### src/rtl/scpu_wb_pkg.sv
// Shared write-back definitions for the scpu register-file path.
// Holds register-file geometry, requester indices and the contention helper.
package scpu_wb_pkg;

    localparam int RF_ADDR_W = 5;
    localparam int RF_DATA_W = 32;
    localparam int MAX_REQ   = 8;

    localparam int WB_ALU = 0;
    localparam int WB_LSU = 1;
    localparam int WB_CSR = 2;

    typedef struct packed {
        logic [RF_ADDR_W-1:0] addr;
        logic [RF_DATA_W-1:0] data;
    } wb_req_t;

    // Clearing the lowest set bit leaves something only if two or more were set.
    function automatic logic multi_hot(input logic [MAX_REQ-1:0] v);
        return (v & (v - {{(MAX_REQ-1){1'b0}}, 1'b1})) != '0;
    endfunction

endpackage

### src/rtl/rr_arbiter.sv
// N-way round-robin priority search starting just after ptr.
// Latency: combinational. Backpressure: none, grant simply follows the request vector.
// One-hot grant plus encoded index; gnt_vld is low when nothing is requested.
module rr_arbiter #(
    parameter int N   = 3,
    parameter int IDW = 2
) (
    input  logic [N-1:0]   req,
    input  logic [IDW-1:0] ptr,
    output logic [N-1:0]   gnt,
    output logic [IDW-1:0] gnt_idx,
    output logic           gnt_vld
);

    localparam int IW = (N > 1) ? $clog2(N) : 1;

    always_comb begin
        int c;
        logic [IW-1:0] ci;
        gnt     = '0;
        gnt_idx = '0;
        gnt_vld = 1'b0;
        c       = 0;
        ci      = '0;
        for (int k = 1; k <= N; k++) begin
            c  = (int'(ptr) + k) % N;
            ci = IW'(c);
            if (!gnt_vld && req[ci]) begin
                gnt_vld = 1'b1;
                gnt[ci] = 1'b1;
                gnt_idx = IDW'(c);
            end
        end
    end

endmodule

### src/rtl/regs_wb_arbiter.sv
// Round-robin share of the register-file write port among N_REQ write-back requesters.
// Latency: one cycle from acceptance edge to rf_we; one write per cycle. Backpressure: req_ready one-hot grant.
// Optional REGS_WB_BYPASS_EN adds two combinational read-bypass ports off the rf_* write.
module regs_wb_arbiter
    import scpu_wb_pkg::*;
#(
    parameter int N_REQ = 3,
    parameter int IDW   = 2,
    parameter int CNT_W = 16
) (
    input  logic                          clk,
    input  logic                          rst_n,
    input  logic [N_REQ-1:0]              req_valid,
    input  logic [N_REQ*RF_ADDR_W-1:0]    req_addr,
    input  logic [N_REQ*RF_DATA_W-1:0]    req_data,
    output logic [N_REQ-1:0]              req_ready,
    output logic                          rf_we,
    output logic [RF_ADDR_W-1:0]          rf_waddr,
    output logic [RF_DATA_W-1:0]          rf_wdata,
    output logic [IDW-1:0]                rf_wid,
`ifdef REGS_WB_BYPASS_EN
    input  logic [RF_ADDR_W-1:0]          byp_raddr_1,
    input  logic [RF_ADDR_W-1:0]          byp_raddr_2,
    input  logic [RF_DATA_W-1:0]          byp_rdata_in_1,
    input  logic [RF_DATA_W-1:0]          byp_rdata_in_2,
    output logic [RF_DATA_W-1:0]          byp_rdata_out_1,
    output logic [RF_DATA_W-1:0]          byp_rdata_out_2,
`endif
    output logic [CNT_W-1:0]              contention_cnt
);

    logic [IDW-1:0]   rr_ptr;
    logic [N_REQ-1:0] gnt;
    logic [IDW-1:0]   gnt_idx;
    logic             gnt_vld;
    wb_req_t          sel;

    rr_arbiter #(
        .N   (N_REQ),
        .IDW (IDW)
    ) u_rr_arbiter (
        .req     (req_valid),
        .ptr     (rr_ptr),
        .gnt     (gnt),
        .gnt_idx (gnt_idx),
        .gnt_vld (gnt_vld)
    );

    assign req_ready = gnt & {N_REQ{rst_n}};

    // One-hot mux of the granted requester's address and data.
    always_comb begin
        sel = '0;
        for (int i = 0; i < N_REQ; i++) begin
            if (gnt[i]) begin
                sel.addr = req_addr[i*RF_ADDR_W +: RF_ADDR_W];
                sel.data = req_data[i*RF_DATA_W +: RF_DATA_W];
            end
        end
    end

    // A granted request is always accepted, so gnt_vld marks the handshake edge.
    // Writes to x0 complete the handshake but never assert rf_we.
    always_ff @(posedge clk or negedge rst_n) begin
        if (!rst_n) begin
            rf_we    <= 1'b0;
            rf_waddr <= '0;
            rf_wdata <= '0;
            rf_wid   <= '0;
            rr_ptr   <= IDW'(N_REQ - 1);
        end else if (gnt_vld) begin
            rf_we    <= (sel.addr != '0);
            rf_waddr <= sel.addr;
            rf_wdata <= sel.data;
            rf_wid   <= gnt_idx;
            rr_ptr   <= gnt_idx;
        end else begin
            rf_we    <= 1'b0;
        end
    end

    always_ff @(posedge clk or negedge rst_n) begin
        if (!rst_n) begin
            contention_cnt <= '0;
        end else if (multi_hot(MAX_REQ'(req_valid)) && (contention_cnt != '1)) begin
            contention_cnt <= contention_cnt + 1'b1;
        end
    end

`ifdef REGS_WB_BYPASS_EN
    assign byp_rdata_out_1 = (rf_we && (rf_waddr == byp_raddr_1) && (byp_raddr_1 != '0))
                             ? rf_wdata : byp_rdata_in_1;
    assign byp_rdata_out_2 = (rf_we && (rf_waddr == byp_raddr_2) && (byp_raddr_2 != '0))
                             ? rf_wdata : byp_rdata_in_2;
`endif

endmodule

### config.mk
export PLATFORM = ihp-sg13g2
export DESIGN_NAME = regs_wb_arbiter
export DESIGN_NICKNAME = d
export VERILOG_FILES = /design/src/rtl/scpu_wb_pkg.sv /design/src/rtl/rr_arbiter.sv /design/src/rtl/regs_wb_arbiter.sv
export SDC_FILE = /design/constraint.sdc
export NUM_CORES = 1
export LEC_CHECK = 0
export ABC_AREA = 1
export BUFFER_PORTS_ARGS = -buffer_cell sg13g2_buf_4
export CORE_ASPECT_RATIO = 0.7
export CORE_UTILIZATION = 34
export DETAILED_ROUTE_END_ITERATION = 16
export GPL_TIMING_DRIVEN = 0
export PLACE_DENSITY = 0.71
export SKIP_LAST_GASP = 1
export SYNTH_ARGS = -nofsm -noshare
export SYNTH_HDL_FRONTEND = slang
export SYNTH_SLANG_ARGS = --single-unit
### constraint.sdc
create_clock -name clk -period 3.1 [get_ports clk]
set_input_delay 0.62 -clock clk [delete_from_list [all_inputs] [get_ports clk]]
set_output_delay 0.62 -clock clk [all_outputs]
set_load 0.02 [all_outputs]
==> results of run 1 <==
tightest hold or removal path, stage by stage, from the launching register on:
cell and delay (ns):
dfrbpq_1 0.18, nand2_1 0.04, nand2b_1 0.05
registers in the layout, indices dropped and copies added, names as in the netlist:
register        flops
contention_cnt     16
rf_wdata           32
rr_ptr              1
rf_we               1
rf_wid              2
rf_waddr            5
per-layer routing:
metal	track usage [%]	routed length, um
Metal4	0	195
Metal3	14.4	8090
Metal2	22.0	9080
Metal5	0	0
stage by stage:
| stage | instances | area (sq um) | power, mW |
|---|---|---|---|
| after floorplan | 415 | 5730 | 2.20 |
| after global placement | 589 | 8260 | 2.83 |
| after detailed placement | 617 | 8460 | 2.92 |
| after CTS | 641 | 9250 | 4.00 |
| after global routing | 641 | 9250 | 4.20 |
| final | 641 | 9250 | 3.97 |
cell usage after synthesis:
cell / number / area (sq um)
nand4_1: 33 / 359
nor2b_1: 8 / 72.6
nand2b_1: 3 / 27.2
xor2_1: 3 / 43.5
buf_1: 17 / 123
a21oi_2: 1 / 14.5
a22oi_1: 1 / 10.8
xnor2_1: 4 / 58.1
nor2_1: 28 / 203
nor3_2: 3 / 49.0
a21o_1: 2 / 25.4
nand3_1: 24 / 218
buf_8: 1 / 23.6
nor4_1: 1 / 10.9
a21oi_1: 5 / 45.4
nand2_1: 184 / 1340
buf_4: 2 / 29.0
dfrbpq_1: 57 / 2790
inv_1: 21 / 114
nand2_2: 12 / 131
o21ai_1: 5 / 45.4
cells by family (layout without fill, tap and decap cells):
group / count (synthesis) / in the layout / synth area share [%]
flops: 57 / 57 / 48.7
buf+inv: 41 / 267 / 5.06
compound gates: 14 / 14 / 2.47
simple gates: 296 / 296 / 42.0
xor+xnor: 7 / 7 / 1.77
final timing paths:
check / from / to / slack (ns) / cells past startpoint
setup / recovery: req_valid[2] / req_ready[1] / 0.26 / 15
hold / removal: rf_waddr[1]$_DFFE_PN0P_ / rf_waddr[1]$_DFFE_PN0P_ / 0.30 / 2
setup reg to reg: contention_cnt[0]$_DFFE_PN0P_ / contention_cnt[11]$_DFFE_PN0P_ / 0.84 / 13
hold reg to reg: rf_waddr[1]$_DFFE_PN0P_ / rf_waddr[1]$_DFFE_PN0P_ / 0.30 / 2
max in group asynchronous: rst_n / rf_waddr[0]$_DFFE_PN0P_ / 1.86 / 4
min in group asynchronous: rst_n / rf_wdata[1]$_DFFE_PN0P_ / 0.66 / 2
power by group through the flow:
stage	sequential [mW]	clock [mW]	combinational, mW
2_1_floorplan	1.65	0	0.541
3_3_place_gp	1.52	0	1.31
3_5_place_dp	1.53	0	1.39
4_1_cts	1.52	1.08	1.40
5_1_grt	1.55	1.12	1.53
6_report	1.52	1.06	1.38
area by class of cell:
type | count | area, sq um
multi-input combinational | 317 | 2650
timing repair buffer | 202 | 2730
clock inverter | 7 | 38.1
clock buffer | 17 | 749
sequential | 57 | 2790
inverter | 21 | 114
fill | 902 | 7110
buffer | 20 | 176
==> results.yml, run 1 <==
layout:
  layout_common_cells: "nand2_1, buf_4, dfrbpq_1"
  area_delta_synth_final_pct: 61.3
  nets: 752
  fin_util_pct: 56.5
  final_common_cell: "nand2_1"
  antenna_cells: 0
  drive_gt1_share_pct: 32.8
placement:
  place_congestion: 0.598
  io_buffers: 174
  hpwlAfterDp_mm: 14.7
  pre_cts_slack_ns: 0.240
timing:
  finalCritPeriodShare_pct: 91.5
  fin_skew_ns: 0.00489
  tns_ns: 0
  drv_slew: 0
  drv_fanout: 1
  slew_headroom_pct: 88.6
  hold_viol_final: 0
  rsz0062_at_grt: "no"
  setup_viol: 0
  tightest_slew_ns: 0.285
  timing.fmax_ghz: 0.352
  min_period_ns: 2.84
  fin_ws_ns: 0.262
  holdWs_ns: 0.304
route:
  drtIter0Drc: 159
  drtAntennaViolNets: 0
  drt-pass1-iter-count: 4
  vias: 3441
  drt_wl_total_mm: 17.4
  vias_per_cell: 5.37
  drc: 0
  wl_per_cell_um: 27.1
cts:
  postCtsResizedCells: 0
  cts.sinks: 57
  cts_tree: "built"
  h-tree-depth: 4
  clk_latency_ns: 0.29
  clockRootBuffer: "buf_8"
  cts_setup_buffers: 0
  cts_made_buffers: 17
  clk_pin_slew_ns: 0.03
  clock_path_buffers: 2
  postCtsHoldBufs: 0
global_route:
  grt-ovfl-total: 0
  grt_max_degree: 17
  antenna_found_initial: 0
  grt_usage_pct: 8.86
  grt_pass1_wl_mm: 26.7
  grt_pass1_vias: 3729
critical_path:
  slowest_delay_ns: 0.22
  crit_arrival_ns: 2.22
  crit_path_top_delay_cell: "buf_1"
  crit_family: "buffers and inverters"
  startpoint_type: "input port"
  cp_cell_sequence: "buf_4 > inv_1 > nor2_1 > nor2_1 > o21ai_1 > nor2_1 > nand3_1 > nand2_1 > buf_1 > buf_1 > buf_1 > buf_1 > inv_1 > nor2_1 > buf_4"
  cp_num_buf_inv: 8
  cp-end-kind: "output port"
  worstPathMaxFanout: 8
  required_ns: 2.48
  crit_type: "in2out"
pwr:
  intPower_mw: 2.79
  p_per_area_nw_per_um2: 429
  p_seq_share_pct: 38.4
  leakagePower_nw: 524
  power_frac_clock_pct: 26.8
  pwr-share-comb_pct: 34.8
  sw_frac_of_total_pct: 29.6
  power_switching_mw: 1.17
  max-vdd-ir-drop_mv: 11.9
logic_synthesis:
  netlist_area_sq_um: 5730
  ys_ff_latch: 57
  synth_warnings: 1
  syn_area_per_cell_sq_um: 13.8
  syn_inst: 415
  ys_seq_area_share_pct: 48.7
  ys_types: 21
  syn_nets: 531
floorplanning:
  dieHeight_um: 144
  initial_core_util_pct: 35.0
  die_w_um: 190
  dieArea_sq_um: 27300
  io_pins: 175
  tap_cells: 0
  fp-row-count: 28
  coreArea_sq_um: 16400
min_path:
  hold_path.class: "reg2reg"
status:
  outcome: "finished with violations"
  violations: "max-fanout violations"
run:
  maxCapViolations: 0
(Power assumes the default switching activity.)
==> run 2, diff against run 1 <==
--- a/config.mk
+++ b/config.mk
@@ -6,12 +6,14 @@
 export NUM_CORES = 1
 export LEC_CHECK = 0
 export ABC_AREA = 1
+export ABC_CLOCK_PERIOD_IN_PS = 3100
 export BUFFER_PORTS_ARGS = -buffer_cell sg13g2_buf_4
 export CORE_ASPECT_RATIO = 0.7
 export CORE_UTILIZATION = 34
 export DETAILED_ROUTE_END_ITERATION = 16
 export GPL_TIMING_DRIVEN = 0
 export PLACE_DENSITY = 0.71
+export REMOVE_ABC_BUFFERS = 1
 export SKIP_LAST_GASP = 1
 export SYNTH_ARGS = -nofsm -noshare
 export SYNTH_HDL_FRONTEND = slang
==> run 2 against run 1 <==
  * The flow still finishes with violations (max-fanout violations)
  * Largest cell class unchanged
  * Cell count shrank 1.1%
  * Critical endpoint unchanged
  * Worst hold slack lost 0.0042 ns
  * Setup slack gained 0.52 ns
  * Critical path type unchanged
==> results.yml, run 2 (same netlist as run 1, synthesis figures left out) <==
min_path:
  min_from: "rf_waddr[1]$_DFFE_PN0P_"
  hold_path.class: "reg2reg"
  min_to: "rf_waddr[1]$_DFFE_PN0P_"
  worstHoldPathCells: 2
route:
  drt_wl_total_mm: 18.1
  drt-pass1-iter-count: 4
  dr_wl_metal4_um: 331
  drtAntennaViolNets: 0
  vias_per_cell: 5.58
  metal2_length_mm: 9.51
  vias: 3537
  wl_per_cell_um: 28.6
  route.metal3.wl_mm: 8.25
  drc: 0
  drtIter0Drc: 204
floorplanning:
  dieArea_sq_um: 27300
  die_w_um: 190
  tap_cells: 0
  dieHeight_um: 144
  coreArea_sq_um: 16400
  initial_core_util_pct: 35.0
  io_pins: 175
  fp-row-count: 28
timing:
  drv_slew: 0
  setup_viol: 0
  tns_ns: 0
  timing.fmax_ghz: 0.432
  rsz0062_at_grt: "no"
  drv_fanout: 1
  tightest_slew_ns: 0.253
  fin_skew_ns: 0.00341
  min_period_ns: 2.32
  fin_ws_ns: 0.784
  slew_headroom_pct: 89.9
  finalCritPeriodShare_pct: 74.7
  hold_viol_final: 0
status:
  outcome: "finished with violations"
  violations: "max-fanout violations"
critical_path:
  crit_type: "in2out"
  ff2ff_setup_slack_ns: 0.86
  worstPathMaxFanout: 5
  required_ns: 2.48
  startpoint_type: "input port"
  r2r_start: "contention_cnt[0]$_DFFE_PN0P_"
  crit_arrival_ns: 1.70
  cp-end-kind: "output port"
  r2r-end: "contention_cnt[2]$_DFFE_PN0P_"
  worst-r2r-cell-count: 12
pwr:
  leakagePower_nw: 529
  p_per_area_nw_per_um2: 435
  max-vdd-ir-drop_mv: 3.20
layout:
  antenna_cells: 0
  nets: 745
  nFillCells: 906
  top_register: "rf_wdata"
  drive_gt1_share_pct: 32.6
  reg.largest.list: "rf_wdata x32, contention_cnt x16, rf_waddr x5"
  largest_register_ff_count: 32
  final_common_cell: "nand2_1"
  layout_common_cells: "nand2_1, buf_4, dfrbpq_1"
  area_delta_synth_final_pct: 59.9
placement:
  place_congestion: 0.582
  hpwlAfterDp_mm: 14.8
  io_buffers: 174
  pre_cts_slack_ns: 0.643
global_route:
  grt-ovfl-total: 0
  antenna_found_initial: 0
  grt_pass1_wl_mm: 27.0
  grt_usage_pct: 9.11
  grt_max_degree: 17
  grt_pass1_vias: 3704
cts:
  clock_path_buffers: 2
  cts_tree: "built"
  h-tree-depth: 4
  clockRootBuffer: "buf_8"
  postCtsResizedCells: 0
  cts_made_buffers: 17
  cts_setup_buffers: 0
  postCtsHoldBufs: 0
  cts.sinks: 57
  clk_latency_ns: 0.29
  clk_pin_slew_ns: 0.03
run:
  maxCapViolations: 0
run 2: cell types whose count changed in the layout (fill, tap and decap cells not counted), sizes merged:
cell	before	now
buf	239	232
run 2: critical path, stage by stage:
cell	delay, ns
buf_4	0.06
inv_1	0.05
nor2_1	0.06
nor2_1	0.10
o21ai_1	0.08
nor2_1	0.13
nand3_1	0.10
nand2_1	0.08
buf_1	0.17
inv_1	0.06
nor2_1	0.06
buf_4	0.11
run 2: worst max-delay path by stage:
stage,from,endpoint,slack [ns]
after global routing,contention_cnt[0]$_DFFE_PN0P_,contention_cnt[11]$_DFFE_PN0P_,0.62
final,req_valid[2],req_ready[1],0.78
after global placement,req_valid[2],req_ready[1],0.23
after floorplan,req_valid[2],req_ready[1],0.86
after detailed placement,req_valid[2],rf_wdata[30]$_DFFE_PN0P_,0.64
after CTS,req_valid[2],req_ready[1],0.79
run 2: cell type report:
class / instances / area, sq um / share of cell area (%)
timing repair buffer: 215 / 2820 / 30.8
sequential: 57 / 2790 / 30.5
multi-input combinational: 317 / 2650 / 28.9
clock buffer: 17 / 749 / 8.17
inverter: 21 / 114 / 1.25
clock inverter: 7 / 38.1 / 0.416
run 2: report_power, final:
group	internal, mW	switching [mW]
Clock	0.777	0.303
Sequential	1.41	0.115
Combinational	0.593	0.788
run 2: stage by stage:
step	total power [mW]	utilization (%)	instance area [sq um]	hold slack [ns]	cells
2_1_floorplan	2.17	-	5560	0.314	395
3_3_place_gp	2.84	49.4	8080	0.289	569
3_5_place_dp	2.92	51.2	8380	0.294	610
4_1_cts	4.02	56.0	9170	0.302	634
5_1_grt	4.20	56.0	9170	0.320	634
6_report	3.98	56.0	9170	0.300	634
run 2: per-layer routing:
| metal | part of all wire (%) | track usage (%) | vias up |
|---|---|---|---|
| Metal5 | 0.044 | 0 | - |
| Metal4 | 1.8 | 0 | 3 |
| Metal3 | 46 | 14.7 | 75 |
| Metal2 | 53 | 22.8 | 1638 |
| Metal1 | - | - | 1821 |
==> run 3, diff against run 2 <==
--- a/config.mk
+++ b/config.mk
@@ -6,13 +6,13 @@
 export NUM_CORES = 1
 export LEC_CHECK = 0
 export ABC_AREA = 1
-export ABC_CLOCK_PERIOD_IN_PS = 3100
+export ABC_CLOCK_PERIOD_IN_PS = 2000
 export BUFFER_PORTS_ARGS = -buffer_cell sg13g2_buf_4
 export CORE_ASPECT_RATIO = 0.7
 export CORE_UTILIZATION = 34
 export DETAILED_ROUTE_END_ITERATION = 16
 export GPL_TIMING_DRIVEN = 0
-export PLACE_DENSITY = 0.71
+export PLACE_DENSITY = 0.74
 export REMOVE_ABC_BUFFERS = 1
 export SKIP_LAST_GASP = 1
 export SYNTH_ARGS = -nofsm -noshare
==> constraint.sdc (replaced) <==
create_clock -name clk -period 2 [get_ports clk]
set_input_delay 0.4 -clock clk [delete_from_list [all_inputs] [get_ports clk]]
set_output_delay 0.4 -clock clk [all_outputs]
set_load 0.02 [all_outputs]
==> run 3 against run 2 <==
  * The flow still finishes with violations (max-fanout violations)
  * Clock power grew 54%
  * Die area is the same
  * Cell count grew 1.6%
  * Design area grew 1.5%
  * Wire length is essentially flat
  * Critical path depth shrank 1
  * Worst hold slack is essentially flat
==> results.yml, run 3 (same netlist as run 1, synthesis figures left out) <==
floorplanning:
  coreArea_sq_um: 16400
  dieArea_sq_um: 27300
  fp-row-count: 28
  tap_cells: 0
  die_w_um: 190
  initial_core_util_pct: 35.0
  dieHeight_um: 144
  io_pins: 175
global_route:
  grt_pass1_vias: 3721
  grt_pass1_wl_mm: 27.0
  grt_max_degree: 17
  antenna_found_initial: 0
  grt-ovfl-total: 0
  grt_usage_pct: 9.03
layout:
  fin_area_sq_um: 9310
  area_delta_synth_final_pct: 62.4
  top_register: "rf_wdata"
  layout_common_cells: "nand2_1, buf_4, dfrbpq_1"
  antenna_cells: 0
  nets: 755
  drive_gt1_share_pct: 34.9
  reg.largest.list: "rf_wdata x32, contention_cnt x16, rf_waddr x5"
  final_common_cell: "nand2_1"
  largest_register_ff_count: 32
cts:
  cts.sinks: 57
  clk_latency_ns: 0.29
  cts_made_buffers: 17
  clockRootBuffer: "buf_8"
  postCtsHoldBufs: 0
  clk_pin_slew_ns: 0.03
  cts_tree: "built"
  h-tree-depth: 4
  clock_path_buffers: 2
timing:
  fin_skew_ns: 0.00333
  slew_headroom_pct: 90.1
  drv_fanout: 1
  hold_viol_final: 0
  tightest_slew_ns: 0.249
  setup_viol: 0
  tns_ns: 0
  finalCritPeriodShare_pct: 95.4
  drv_slew: 0
  min_period_ns: 1.91
  fin_ws_ns: 0.0913
  timing.fmax_ghz: 0.524
critical_path:
  worstPathMaxFanout: 5
  crit_arrival_ns: 1.51
  startpoint_type: "flop"
  r2r_start: "contention_cnt[1]$_DFFE_PN0P_"
  cp-end-kind: "output port"
  worst-r2r-cell-count: 13
  r2r-end: "contention_cnt[1]$_DFFE_PN0P_"
  crit_type: "reg2out"
  required_ns: 1.60
  ff2ff_setup_slack_ns: 0.12
pwr:
  leakagePower_nw: 523
  p_per_area_nw_per_um2: 671
  max-vdd-ir-drop_mv: 11.9
placement:
  place_congestion: 0.574
  pre_cts_slack_ns: -0.264
  placed_area_sq_um: 8380
  io_buffers: 174
  hpwlAfterDp_mm: 14.7
run:
  maxCapViolations: 0
route:
  drtIter0Drc: 231
  wl_per_cell_um: 28.1
  drtAntennaViolNets: 0
  drt_wl_total_mm: 18.1
  drt-pass1-iter-count: 4
  vias: 3582
  drc: 0
  vias_per_cell: 5.56
status:
  outcome: "finished with violations"
  violations: "max-fanout violations"
min_path:
  hold_path.class: "reg2reg"
  min_to: "rf_waddr[0]$_DFFE_PN0P_"
  worstHoldPathCells: 2
  min_from: "rf_waddr[0]$_DFFE_PN0P_"
==> run 3: cell types whose count changed in the layout (fill, tap and decap cells not counted), sizes merged <==
cell / before / now
buf: 232 / 242
==> run 3: worst max path at each step <==
stage	from	endpoint	slack [ns]	cells after the start
3_3_place_gp	contention_cnt[0]$_DFFE_PN0P_	contention_cnt[1]$_DFFE_PN0P_	-0.45	10
5_1_grt	rr_ptr[1]$_DFFE_PN1P_	rf_wdata[3]$_DFFE_PN0P_	-0.07	16
3_5_place_dp	req_valid[2]	rf_wdata[11]$_DFFE_PN0P_	-0.26	16
6_report	rf_wid[0]$_DFFE_PN0P_	req_ready[0]	0.09	11
2_1_floorplan	contention_cnt[0]$_DFFE_PN0P_	contention_cnt[1]$_DFFE_PN0P_	-0.01	10
4_1_cts	rf_wid[0]$_DFFE_PN0P_	rf_wdata[11]$_DFFE_PN0P_	0.004	16
==> run 3: area by class of cell <==
class / count / area, sq um
clock inverter: 7 / 38.1
fill: 892 / 7050
timing repair buffer: 225 / 2940
multi-input combinational: 317 / 2670
sequential: 57 / 2790
clock buffer: 17 / 749
inverter: 21 / 114
==> run 3: what timing repair did <==
item | 4_1_cts | 5_1_grt
setup buffers | 2 | 9
pin swaps | 2 | 5
gates resized for setup | 4 | 17
endpoints found under the setup margin | 23 | 33
cloned | 0 | 0
==> run 3: where the power goes <==
group / total (mW) / switching (mW) / internal [mW]
clock network: 1.66 / 0.456 / 1.20
registers: 2.37 / 0.182 / 2.18
logic: 2.22 / 1.23 / 0.989
==> run 3: stage by stage <==
| stage | power, mW | instances | hold WS [ns] | util (%) |
|---|---|---|---|---|
| 6_report | 6.24 | 644 | 0.300 | 56.9 |
| 3_5_place_dp | 4.51 | 610 | 0.293 | 51.2 |
| 3_3_place_gp | 4.38 | 569 | 0.288 | 49.4 |
| 4_1_cts | 6.20 | 635 | 0.299 | 56.1 |
| 5_1_grt | 6.57 | 644 | 0.286 | 56.9 |
| 2_1_floorplan | 3.37 | 395 | 0.314 | - |
==> run 3: worst max-delay path, stage by stage, from the launching register on <==
cell and delay [ns]:
dfrbpq_1 0.23, nor2_2 0.08, inv_1 0.08, nor2_1 0.08, nor2_1 0.11, nor2b_1 0.13, nand2_1 0.07, nor2_1 0.08
nor2_1 0.06, nor2b_2 0.11, nor2_1 0.07, buf_4 0.12
==> run 3: per-layer routing <==
layer	GRT usage (%)	vias up	wire length, um
Metal1	-	1839	-
Metal2	23.5	1646	9760
Metal3	13.9	95	7900
Metal4	0.0341	2	451
Metal5	0	-	6
